## config.mk

```make
export PLATFORM = asap7
export DESIGN_NAME = hit_sender
export DESIGN_NICKNAME = d
export VERILOG_FILES = /design/src/rtl/hit_sender.sv
export SDC_FILE = /design/constraint.sdc
export NUM_CORES = 1
export LEC_CHECK = 0
export BUFFER_PORTS_ARGS = -buffer_cell BUFx2_ASAP7_75t_R
export CAP_MARGIN = 10
export CORE_ASPECT_RATIO = 1.5
export CORE_MARGIN = 1.5
export CORE_UTILIZATION = 55
export CORNER = BC
export CTS_CLUSTER_DIAMETER = 20
export DETAILED_ROUTE_END_ITERATION = 16
export GPL_TIMING_DRIVEN = 0
export PLACE_DENSITY = 0.82
export SYNTH_ARGS = -nofsm -noshare
export SYNTH_HDL_FRONTEND = slang
export SYNTH_SLANG_ARGS = --single-unit
export TNS_END_PERCENT = 100
```

## constraint.sdc

```tcl
# times in ps, capacitances in fF
create_clock -name CLOCK -period 225 [get_ports CLOCK]
set_clock_uncertainty 5 [all_clocks]
set_input_delay 11.25 -clock CLOCK [delete_from_list [all_inputs] [get_ports CLOCK]]
set_output_delay 11.25 -clock CLOCK [all_outputs]
set_load 5 [all_outputs]
```

## src/rtl/hit_sender.sv

```systemverilog
// rtl/hit_sender.sv - buffered hit producer driving a registered-hit consumer via DOUT/CE_OUT
module hit_sender #(
    parameter int HITBITS    = 10,
    parameter int DEPTH_LOG2 = 3,
    parameter int CNTBITS    = 8
) (
    input  logic               CLOCK,
    input  logic               RESET,
    input  logic [HITBITS-1:0] WR_DIN,
    input  logic               WR_EN,
    input  logic               WR_EE,
    output logic               FULL,
    output logic               EMPTY,
    input  logic               HOLD,
    output logic [HITBITS-1:0] DOUT,
    output logic               CE_OUT,
    output logic               EE_OUT,
    output logic [CNTBITS-1:0] EVT_CNT,
    output logic               OVERFLOW
);
    localparam int DEPTH = 1 << DEPTH_LOG2;
    localparam int PW    = DEPTH_LOG2 + 1;
    localparam logic [PW-1:0]      PTR_ONE = 1;
    localparam logic [CNTBITS-1:0] CNT_ONE = 1;

    logic [PW-1:0]      r_wptr;
    logic [PW-1:0]      r_rptr;
    logic [HITBITS:0]   r_mem [DEPTH];
    logic [HITBITS-1:0] r_dout;
    logic               r_ce;
    logic               r_ee;
    logic [CNTBITS-1:0] r_evt_cnt;
    logic               r_overflow;

    logic               w_empty;
    logic               w_full;
    logic               w_pop;
    logic               w_wr;
    logic               w_drop;
    logic [HITBITS:0]   w_head;

    // Extra pointer MSB distinguishes full from empty when the low bits match.
    assign w_empty = (r_wptr == r_rptr);
    assign w_full  = (r_wptr[PW-1] != r_rptr[PW-1]) &&
                     (r_wptr[PW-2:0] == r_rptr[PW-2:0]);
    assign w_pop   = !w_empty && !HOLD;
    assign w_wr    = WR_EN && (!w_full || w_pop);
    assign w_drop  = WR_EN && w_full && !w_pop;
    assign w_head  = r_mem[r_rptr[PW-2:0]];

    always_ff @(posedge CLOCK) begin
        if (w_wr) begin
            r_mem[r_wptr[PW-2:0]] <= {WR_EE, WR_DIN};
        end
    end

    always_ff @(posedge CLOCK or negedge RESET) begin
        if (!RESET) begin
            r_wptr     <= '0;
            r_rptr     <= '0;
            r_dout     <= '0;
            r_ce       <= 1'b0;
            r_ee       <= 1'b0;
            r_evt_cnt  <= '0;
            r_overflow <= 1'b0;
        end else begin
            if (w_wr) begin
                r_wptr <= r_wptr + PTR_ONE;
            end
            if (w_pop) begin
                r_rptr <= r_rptr + PTR_ONE;
                r_dout <= w_head[HITBITS-1:0];
                r_ee   <= w_head[HITBITS];
                r_ce   <= 1'b1;
                if (w_head[HITBITS]) begin
                    r_evt_cnt <= r_evt_cnt + CNT_ONE;
                end
            end else begin
                r_ce <= 1'b0;
                r_ee <= 1'b0;
            end
            if (w_drop) begin
                r_overflow <= 1'b1;
            end
        end
    end

    assign FULL     = w_full;
    assign EMPTY    = w_empty;
    assign DOUT     = r_dout;
    assign CE_OUT   = r_ce;
    assign EE_OUT   = r_ee;
    assign EVT_CNT  = r_evt_cnt;
    assign OVERFLOW = r_overflow;
endmodule

```

-- After elaboration in Yosys (flattened, before gate mapping)
Memories as Yosys holds them, arrays and structs flattened.
Index checks and enable logic that the tools add are counted.
- multiplexer cells: 4
- add/sub/neg operators: 3
- reduce and logical (&&, ||, !) cells: 11
- eq/ne operators: 3
- operator list (kind ; count):
    4-bit by 1-bit adder with 4-bit output, second input constant ; 2
    8-bit by 1-bit adder with 8-bit output, second input constant ; 1
    1-bit logical AND ; 5
    4-bit == test ; 1
    1-bit logical NOT ; 4
    1-bit two-way mux ; 4
    3-bit == test ; 1
    2-bit AND reduction ; 1
    1-bit logical OR ; 1
    1-bit != test ; 1
- output and inout port bits: 23
- bits in writable memories: 88
- memories kept: 1
- input bits: 15
- word-level logic and storage cells: 29
- register bits after elaboration: 29
- memories (memory ; words ; width ; rd ports ; clocked after Yosys merged registers in ; write ports ; line ; RTL):
    r_mem ; 8 ; 11 ; 1 ; 0 ; 1 ; 28 ; logic [HITBITS:0] r_mem [DEPTH];

-- Depth between registers and ports, before layout
Gate-level depths: netlist of the first run.
- depth after elaboration: 7
- mapped depth: 9
- depth with buffers taken out: 6

-- Worst setup path before layout of the first run
No wires, ideal clock.
- path kind: register to register
- from: reg r_wptr[0]
- to: mem r_mem[3][1] (netlist name)
- library setup time: 15.0 ps
- period minus slack after synthesis: 224.9 ps
- data arrival time: 204.8 ps
- required time: 205.0 ps
- buffers on the path: 2
- cell stages (with the launch flop): 9
- setup slack: 0.1 ps
- cell sequence: DFFASRHQNx1 > XOR2x2 > OR5x1 > BUFx3 > AND4x2 > NAND2x2 > BUFx6f > NAND2x1 > OA21x2
- cells in the longest elaborated chain, start to end: 7
- elaborated cells between the ends (all ways): 10
- those cells by class: 2 x eq/ne; 2 x mux; 6 x reduce/logical
- ends and longest elaborated chain (element ; line ; RTL):
    start, declared ; 26 ; logic [PW-1:0] r_wptr;
    start signal, assigned ; 68 ; r_wptr <= r_wptr + PTR_ONE;
    4-bit == test / 3-bit == test (equally long branches) ; 43, 45 ;
    1-bit logical NOT / 1-bit logical AND (equally long branches) ; 46, 44 ;
    1-bit logical AND / 1-bit logical NOT (equally long branches) ; 46, 47 ;
    1-bit logical OR ; 47 ; assign w_wr = WR_EN && (!w_full || w_pop);
    1-bit logical AND ; 47 ;
    1-bit two-way mux ; 52 ; if (w_wr) begin
    1-bit two-way mux (not written as such) ; 53 ; r_mem[r_wptr[PW-2:0]] <= {WR_EE, WR_DIN};
    end, declared ; 28 ;
Several ways; a longest one is shown, not always the timed one.

-- Worst setup path in the final report of the first run
- from: reg r_wptr[2]
- to: mem r_mem[7][1] (netlist name)
Same word-level chain as after synthesis.

==> flow_summary.yaml, run 1 <==
drt:
  routed_via_density: 6.70
  dr.pass1.iters: 6
  wl_mm: 1.77
  ant_nets: 0
  drt_iter0_markers: 89
  drc: 0
  vias: 5679
  wire_per_inst_um: 2.09
clock_tree:
  cts_buffers: 17
  cts_max_path_buffers: 2
  htreeDepth: 4
  clkSlewWorstSetupHoldPaths_ps: 11
  cts_tree: "done"
  root_buffer: "BUFx4"
  clk_latency_ps: 63
  numClockSinks: 117
sta:
  rsz0062_at_grt: "yes"
  fmax_ghz: 4.28
  setup_viol: 37
  min_period_over_period_pct: 104
  slew_violations: 0
  worst_slack_ps: -8.73
  tightest_slew_ps: 92.5
  final_hold_viol_count: 0
  holdWs_ps: 3.04
  min_period_ps: 234
  slew_headroom_pct: 71.1
yosys:
  synth_cells: 579
  yosysSeqAreaShare_pct: 46.9
  ys_types: 32
  synth.most_common_cell: "DFFHQNx1"
  netlist.area_leader.share_pct: 32.8
  async_reset_ff_share_pct: 24.8
  synth_common_cells: "DFFHQNx1 (88), AO21x1 (82), INVx1 (72)"
  synth_area_leader_cell: "DFFHQNx1"
  yosysWarningCount: 1
  syn_area_um2: 78.2
  avgSynthCellArea_um2: 0.135
  ys_seq_elements: 117
  synth.area.top_cells: "DFFHQNx1 (33%), DFFASRHQNx1 (14%), AO21x1 (9.2%)"
  synth_ff_type: "DFFHQNx1"
global_routing:
  grtUsageTotal_pct: 9.47
  gr-total-overflow: 0
  grt_pass1_vias: 5399
  grt_max_degree: 30
  grt_pass1_wl_mm: 2.68
outcome:
  status: "finished with violations"
  violations: "negative setup slack"
placed_design:
  port_buffers: 37
  post-place-ws_ps: -16.4
  dpl.hpwl_mm: 1.19
  place.gp.congestion: 0.556
critical_path:
  setup.worst_path.end_class: "flip-flop"
  max_stage_delay_ps: 42
  cp.required_ps: 273
  crit_type: "reg -> reg"
  crit_fanout: 10
  critPathTopFamily: "buffers and inverters"
  worstPathCellList: "BUFx6f, XOR2x1, OR5x1, BUFx3, AND4x2, BUFx3, NAND2x2, BUFx6f, OA21x2"
  cp_num_buf_inv: 4
  reg2reg_slack_ps: -9
  start_kind: "flip-flop"
  slowest_stage: "DFFASRHQNx1"
  critPathArrivalTime_ps: 282
die:
  core-area_um2: 139
  die_area_um2: 224
  rows: 53
  die_w_um: 12.7
  num_io_pins: 38
  die_height_um: 17.6
  initial_core_util_pct: 56.2
finish:
  final_nets: 745
  fillers: 622
  antennaDiodeCount: 0
  drive_gt1_share_pct: 38.5
  area_growth_syn_to_layout_pct: 25.6
power:
  p_leak_nw: 60.3
  ir_drop_v: 0.0206
  power_density_nw_per_um2: 53900
flow_run:
  cap_violations: 0
min_path:
  hold_path.class: "in -> async"
## cells in the final DEF (no fill, tap or decap), types with 15 or more instances in the layout
cell type    instances
INVx1               73
NOR2x1              62
OA211x2             43
DFFASRHQNx1         29
DFFHQNx1            88
BUFx10              16
BUFx3               24
AO21x1              82
BUFx6f              18
XNOR2x2             15
AND3x1              16
BUFx2               94
OA21x2              26
NAND2x1             54
TIEHIx1             29
## worst paths after layout
kind | from | to | cells after the start
max reg2reg | r_wptr[2] | r_mem[7][1] | 9
max | r_wptr[2] | r_mem[7][1] | 9
max in group asynchronous | RESET | r_rptr[2] | 5
min | RESET | EE_OUT | 5
min in group CLOCK | WR_DIN[6] | r_mem[5][6] | 5
min reg2reg | OVERFLOW | OVERFLOW | 1
## cells by family (layout without fill, tap and decap cells)
| family | count (synthesis) | after routing | synth area share, % |
|---|---|---|---|
| buffers and inverters | 106 | 241 | 8.30 |
| flip-flops | 117 | 117 | 46.9 |
| XOR/XNOR | 21 | 21 | 4.34 |
| other | 1 | 29 | 0.0559 |
| AND/OR/NAND/NOR | 175 | 175 | 20.4 |
| AO/OA/AOI/OAI | 159 | 159 | 20.1 |
## worst reg2reg max path, stage by stage (launching register included)
cell         delay, ps
DFFASRHQNx1         42
BUFx6f              16
XOR2x1              18
OR5x1               37
BUFx3               19
AND4x2              20
BUFx3               18
NAND2x2             10
BUFx6f              18
OA21x2              22
## sequential cells by signal (all words and copies together), names as in the netlist
signal    count
r_mem        88
DOUT         10
EVT_CNT       8
r_rptr        4
r_wptr        4
CE_OUT        1
EE_OUT        1
OVERFLOW      1
## through the flow
step | cell area (um^2) | instances | power (W) | TNS (ps) | util [%]
after floorplan | 79.4 | 607 | 0.00369 | 0 | -
after global placement | 85.2 | 750 | 0.00399 | -585 | 61.3
after detailed placement | 85.2 | 750 | 0.00403 | -811 | 61.3
after CTS | 95.3 | 831 | 0.00512 | -298 | 68.5
after global routing | 98.2 | 848 | 0.00542 | -254 | 70.6
final | 98.2 | 848 | 0.00529 | -128 | 70.6
## routing by layer
metal | routed length, um | share of wire [%] | track usage (%) | vias to the layer above
M1 | - | - | - | 2174
M3 | 1020 | 58 | 22.6 | 306
M6 | 0 | 0 | 0 | 0
M4 | 143 | 8.1 | 2.32 | 39
M7 | 0 | 0 | 0 | -
M2 | 556 | 31 | 17.6 | 3160
M5 | 49 | 2.8 | 2.96 | 0
## area by class of cell
type	instances	area (um^2)	share of cell area, %
clock buffer	26	5.54	5.64
inverter	72	3.15	3.21
tie	29	1.27	1.29
sequential	117	36.7	37.3
multi-input combinational	355	36.0	36.7
timing repair buffer	105	8.30	8.45
clock inverter	5	0.335	0.341
tap	106	3.09	3.15
buffer	33	3.88	3.95
## power by group
| part | switching [W] | internal [W] |
|---|---|---|
| clock network | 0.000333 | 0.000701 |
| registers | 0.000293 | 0.00150 |
| logic | 0.00117 | 0.00129 |
## repair_timing
action / in CTS / in global routing
endpoints found under the hold margin: 129 / 2
pin swaps: 4 / 10
hold buffers: 42 / 2
resized for setup: 15 / 24
setup endpoints to repair: 86 / 95
setup buffers: 6 / 16
cloned: 2 / 1
(Power assumes the default switching activity.)
==> run 2: changes to the inputs <==
--- a/constraint.sdc
+++ b/constraint.sdc
@@ -4,3 +4,3 @@
 set_input_delay 11.25 -clock CLOCK [delete_from_list [all_inputs] [get_ports CLOCK]]
 set_output_delay 11.25 -clock CLOCK [all_outputs]
-set_load 5 [all_outputs]
+set_load 2 [all_outputs]
==> flow_summary.yaml, run 2 (same netlist as run 1, synthesis figures left out) <==
outcome:
  status: "finished with violations"
  violations: "negative setup slack"
die:
  die_height_um: 17.6
  core-area_um2: 139
  die_area_um2: 224
  num_io_pins: 38
  initial_core_util_pct: 56.2
  rows: 53
  die_w_um: 12.7
critical_path:
  cp_num_buf_inv: 4
  critPathTopFamily: "buffers and inverters"
  critPathArrivalTime_ps: 282
  start_kind: "flip-flop"
  worstPathCellList: "BUFx6f, XOR2x1, OR5x1, BUFx3, AND4x2, BUFx3, NAND2x2, BUFx6f, OA21x2"
  reg2reg_slack_ps: -9
  crit_fanout: 10
  setup.worst_path.end_class: "flip-flop"
  crit_type: "reg -> reg"
  cp.required_ps: 273
  max_stage_delay_ps: 42
  slowest_stage: "DFFASRHQNx1"
global_routing:
  gr-total-overflow: 0
  grt_pass1_vias: 5399
  grt_pass1_wl_mm: 2.68
  grtUsageTotal_pct: 9.46
  grt_max_degree: 30
placed_design:
  place.gp.congestion: 0.556
  placed_cells: 750
  dpl.hpwl_mm: 1.19
  port_buffers: 37
drt:
  drt_iter0_markers: 89
  routed_via_density: 6.70
  routed-wl-m3_mm: 1.02
  wl_mm: 1.77
  dr.max_layer_used: "M5"
  drc: 0
  m2Wirelength_um: 557
  ant_nets: 0
  dr.pass1.iters: 6
  vias: 5679
  wl_m4_um: 143
  wire_per_inst_um: 2.09
power:
  ir_drop_v: 0.0201
  p_sw_w: 0.00172
  p_leak_nw: 60.3
  internal-power_w: 0.00349
  p_seq_share_pct: 34.5
  switching_share_pct: 33.0
  power_density_nw_per_um2: 53000
  pwr-share-comb_pct: 45.6
  total_power_w: 0.00520
  clkPwrFrac_pct: 19.9
sta:
  fin_tns_setup_ps: -128
  rsz0062_at_grt: "yes"
  final_hold_viol_count: 0
  slew_violations: 0
  fmax_ghz: 4.28
  worst_slack_ps: -8.73
  setup_viol: 37
  tightest_slew_ps: 92.5
  min_period_ps: 234
  slew_headroom_pct: 71.1
  min_period_over_period_pct: 104
finish:
  antennaDiodeCount: 0
  drive_gt1_share_pct: 38.5
  final_cell_mix: "BUFx2 (95), DFFHQNx1 (88), AO21x1 (82)"
  area_growth_syn_to_layout_pct: 25.6
  largest_reg_flops: 88
  final_cell_count_no_fill: 848
  final_nets: 745
  final_common_cell: "BUFx2"
clock_tree:
  clk_latency_ps: 63
  htreeDepth: 4
  root_buffer: "BUFx4"
  cts_max_path_buffers: 2
  cts_buffers: 17
  clkSlewWorstSetupHoldPaths_ps: 11
  numClockSinks: 117
  cts_tree: "done"
flow_run:
  cap_violations: 0
min_path:
  hold_path.class: "in -> async"
-- run 2: cell count changes in the layout (fill, tap and decap cells not counted) --
cell / change
BUFx2: +1
BUFx3: -1
-- run 2: power by group through the flow --
stage	Sequential [W]	Clock (W)	Combinational [W]
after CTS	0.00179	0.00104	0.00221
after detailed placement	0.00182	0	0.00212
final	0.00180	0.00103	0.00237
after floorplan	0.00179	0	0.00182
after global routing	0.00182	0.00106	0.00245
after global placement	0.00181	0	0.00209
-- run 2: layout make-up --
class / count / area, um^2
timing repair buffer: 105 / 8.28
buffer: 33 / 3.88
fill: 621 / 40.9
clock inverter: 5 / 0.335
tie: 29 / 1.27
sequential: 117 / 36.7
multi-input combinational: 355 / 36.0
inverter: 72 / 3.15
clock buffer: 26 / 5.54
tap: 106 / 3.09
-- run 2: metal layers --
| layer | GRT usage (%) | vias up |
|---|---|---|
| M1 | - | 2174 |
| M2 | 17.6 | 3160 |
| M3 | 22.6 | 306 |
| M4 | 2.30 | 39 |
| M5 | 2.96 | 0 |
| M6 | 0 | 0 |
| M7 | 0 | - |
-- run 2: worst paths after layout --
kind	from	to	cells after the start
worst max-delay path	r_wptr[2]	r_mem[7][1]	9
worst min-delay path	RESET	EE_OUT	5
worst min register to register	OVERFLOW	OVERFLOW	1
worst max register to register	r_wptr[2]	r_mem[7][1]	9
max in group asynchronous	RESET	r_rptr[2]	5
min in group CLOCK	WR_DIN[6]	r_mem[5][6]	5
-- run 2: metrics by stage --
stage / util [%] / hold slack [ps] / worst slack [ps] / cell area, um^2
after detailed placement: 61.3 / 23.5 / -16.4 / 85.2
final: 70.6 / 3.04 / -8.73 / 98.2
after global placement: 61.3 / 23.3 / -13.5 / 85.2
after floorplan: - / -10.7 / 0.114 / 79.4
after CTS: 68.5 / 0.0492 / -8.68 / 95.3
after global routing: 70.6 / 3.92 / -10.8 / 98.2
-- run 2: worst min-delay path: stages --
cell and delay [ps]:
BUFx2 10, BUFx2 12, BUFx2 12, BUFx2 12
BUFx2 41
-- run 2: repair_timing --
item | 4_1_cts | 5_1_grt
pin swaps | 4 | 10
hold buffers | 42 | 2
setup buffers | 6 | 16
hold endpoints to repair | 129 | 2
gates resized for setup | 14 | 24
setup endpoints to repair | 86 | 93
gates cloned | 2 | 1
==> run 3: changes to the inputs <==
==> constraint.sdc (replaced) <==
# times in ps, capacitances in fF
create_clock -name CLOCK -period 225 [get_ports CLOCK]
set_clock_uncertainty 5 [all_clocks]
set_input_delay 67.5 -clock CLOCK [delete_from_list [all_inputs] [get_ports CLOCK]]
set_output_delay 67.5 -clock CLOCK [all_outputs]
set_load 2 [all_outputs]
==> flow_summary.yaml, run 3 (same netlist as run 1, synthesis figures left out) <==
outcome:
  status: "finished with violations"
  violations: "negative setup slack"
critical_path:
  crit_fanout: 2
  setup.worst_path.start: "r_rptr[1]"
  cp.required_ps: 153
  crit_cells: 5
  worstPathCellList: "BUFx6f, XOR2x1, OR3x1, NOR2x2, BUFx3"
  r2r_start: "r_wptr[2]"
  r2r_end: "r_mem[0][2]"
  r2r_cells: 8
  slowest_stage: "DFFASRHQNx1"
  crit_type: "reg -> out"
  critPathArrivalTime_ps: 191
  start_kind: "flip-flop"
  reg2reg_slack_ps: -2
  cp_num_buf_inv: 2
  max_stage_delay_ps: 43
  worstSetupEndpoint: "EMPTY"
  critPathTopFamily: "flip-flops"
  setup.worst_path.end_class: "output pin"
die:
  initial_core_util_pct: 56.2
  core-area_um2: 139
  die_height_um: 17.6
  die_w_um: 12.7
  num_io_pins: 38
  rows: 53
  die_area_um2: 224
global_routing:
  grtUsageTotal_pct: 9.17
  grt_max_degree: 30
  grt_pass1_wl_mm: 2.60
  gr-total-overflow: 0
  grt_pass1_vias: 5246
sta:
  fin_tns_setup_ps: -89.7
  min_period_ps: 263
  slew_violations: 0
  rsz0062_at_grt: "yes"
  setup_viol: 20
  min_period_over_period_pct: 117
  fmax_ghz: 3.80
  tightest_slew_ps: 97.6
  final_hold_viol_count: 0
  slew_headroom_pct: 69.5
  worst_slack_ps: -38.1
power:
  p_seq_share_pct: 34.7
  switching_share_pct: 32.8
  clkPwrFrac_pct: 20.1
  pwr-share-comb_pct: 45.2
  p_sw_w: 0.00169
  power_density_nw_per_um2: 54700
  ir_drop_v: 0.0202
  internal-power_w: 0.00346
  p_leak_nw: 57.5
clock_tree:
  root_buffer: "BUFx4"
  numClockSinks: 117
  cts_buffers: 17
  clkSlewWorstSetupHoldPaths_ps: 11
  cts_max_path_buffers: 2
  cts_tree: "done"
  htreeDepth: 4
  clk_latency_ps: 62
  cts-hold-fix-buffers: 0
placed_design:
  placed_cells: 750
  dpl.hpwl_mm: 1.19
  port_buffers: 37
  place.gp.congestion: 0.556
finish:
  final_cell_mix: "DFFHQNx1 (88), AO21x1 (82), INVx1 (70)"
  drive_gt1_share_pct: 33.9
  final_util_pct: 67.6
  final_common_cell: "DFFHQNx1"
  antennaDiodeCount: 0
  area_growth_syn_to_layout_pct: 20.2
  final_nets: 700
  fillers: 661
  final_cell_count_no_fill: 803
  largest_reg_flops: 88
drt:
  ant_nets: 0
  wl_mm: 1.69
  wire_per_inst_um: 2.10
  drt_iter0_markers: 81
  dr.pass1.iters: 4
  routed_via_density: 6.83
  drc: 0
  vias: 5484
min_path:
  hold_path.class: "in -> async"
flow_run:
  cap_violations: 0
-- run 3: area by class of cell --
type                    instances  area [um^2]  share of cell area, %
tie cells                      29         1.27                   1.35
clock inverters                 5        0.335                  0.357
plain buffers                  33         3.65                   3.88
inverters                      72         3.19                   3.40
repair buffers                 60         5.00                   5.32
clock buffers                  26         5.54                   5.90
multi-input cells             355         35.3                   37.5
well taps                     106         3.09                   3.29
flip-flops and latches        117         36.7                   39.0
-- run 3: timing repair --
action / 4_1_cts / 5_1_grt
endpoints found under the setup margin: 87 / 72
pin swaps: 5 / 10
cloned: 3 / 1
hold endpoints to repair: 0 / 0
resized for setup: 21 / 9
setup buffers: 16 / 4
-- run 3: worst min path at each step --
stage | from | end | slack [ps]
finish | RESET | EVT_CNT[0] | 12
global route | RESET | DOUT[8] | 14
detailed placement | OVERFLOW | OVERFLOW | 34
floorplan | OVERFLOW | OVERFLOW | 31
CTS | RESET | DOUT[1] | 16
global placement | OVERFLOW | OVERFLOW | 32
-- run 3: metal layers --
| metal | wire length, um | part of all wire, % | track usage, % |
|---|---|---|---|
| M3 | 954 | 57 | 21.7 |
| M6 | 0 | 0 | 0 |
| M7 | 0 | 0 | 0 |
| M4 | 130 | 7.7 | 2.46 |
| M2 | 547 | 32 | 17.1 |
| M5 | 56 | 3.3 | 2.72 |
-- run 3: per-stage QoR --
| step | total power, W | hold slack [ps] | cell area, um^2 | setup WS (ps) |
|---|---|---|---|---|
| after floorplan | 0.00361 | 30.8 | 79.4 | 0.114 |
| after global placement | 0.00390 | 32.1 | 85.2 | -13.9 |
| after detailed placement | 0.00394 | 33.7 | 85.2 | -16.4 |
| after CTS | 0.00510 | 15.8 | 93.3 | -39.2 |
| after global routing | 0.00527 | 13.5 | 94.0 | -44.4 |
| final | 0.00514 | 12.4 | 94.0 | -38.1 |
-- run 3: power groups by stage --
stage,clock [W],sequential (W),combinational [W]
after global routing,0.00106,0.00181,0.00240
after global placement,0,0.00181,0.00209
final,0.00103,0.00179,0.00232
after detailed placement,0,0.00182,0.00212
after floorplan,0,0.00179,0.00182
after CTS,0.00104,0.00179,0.00228
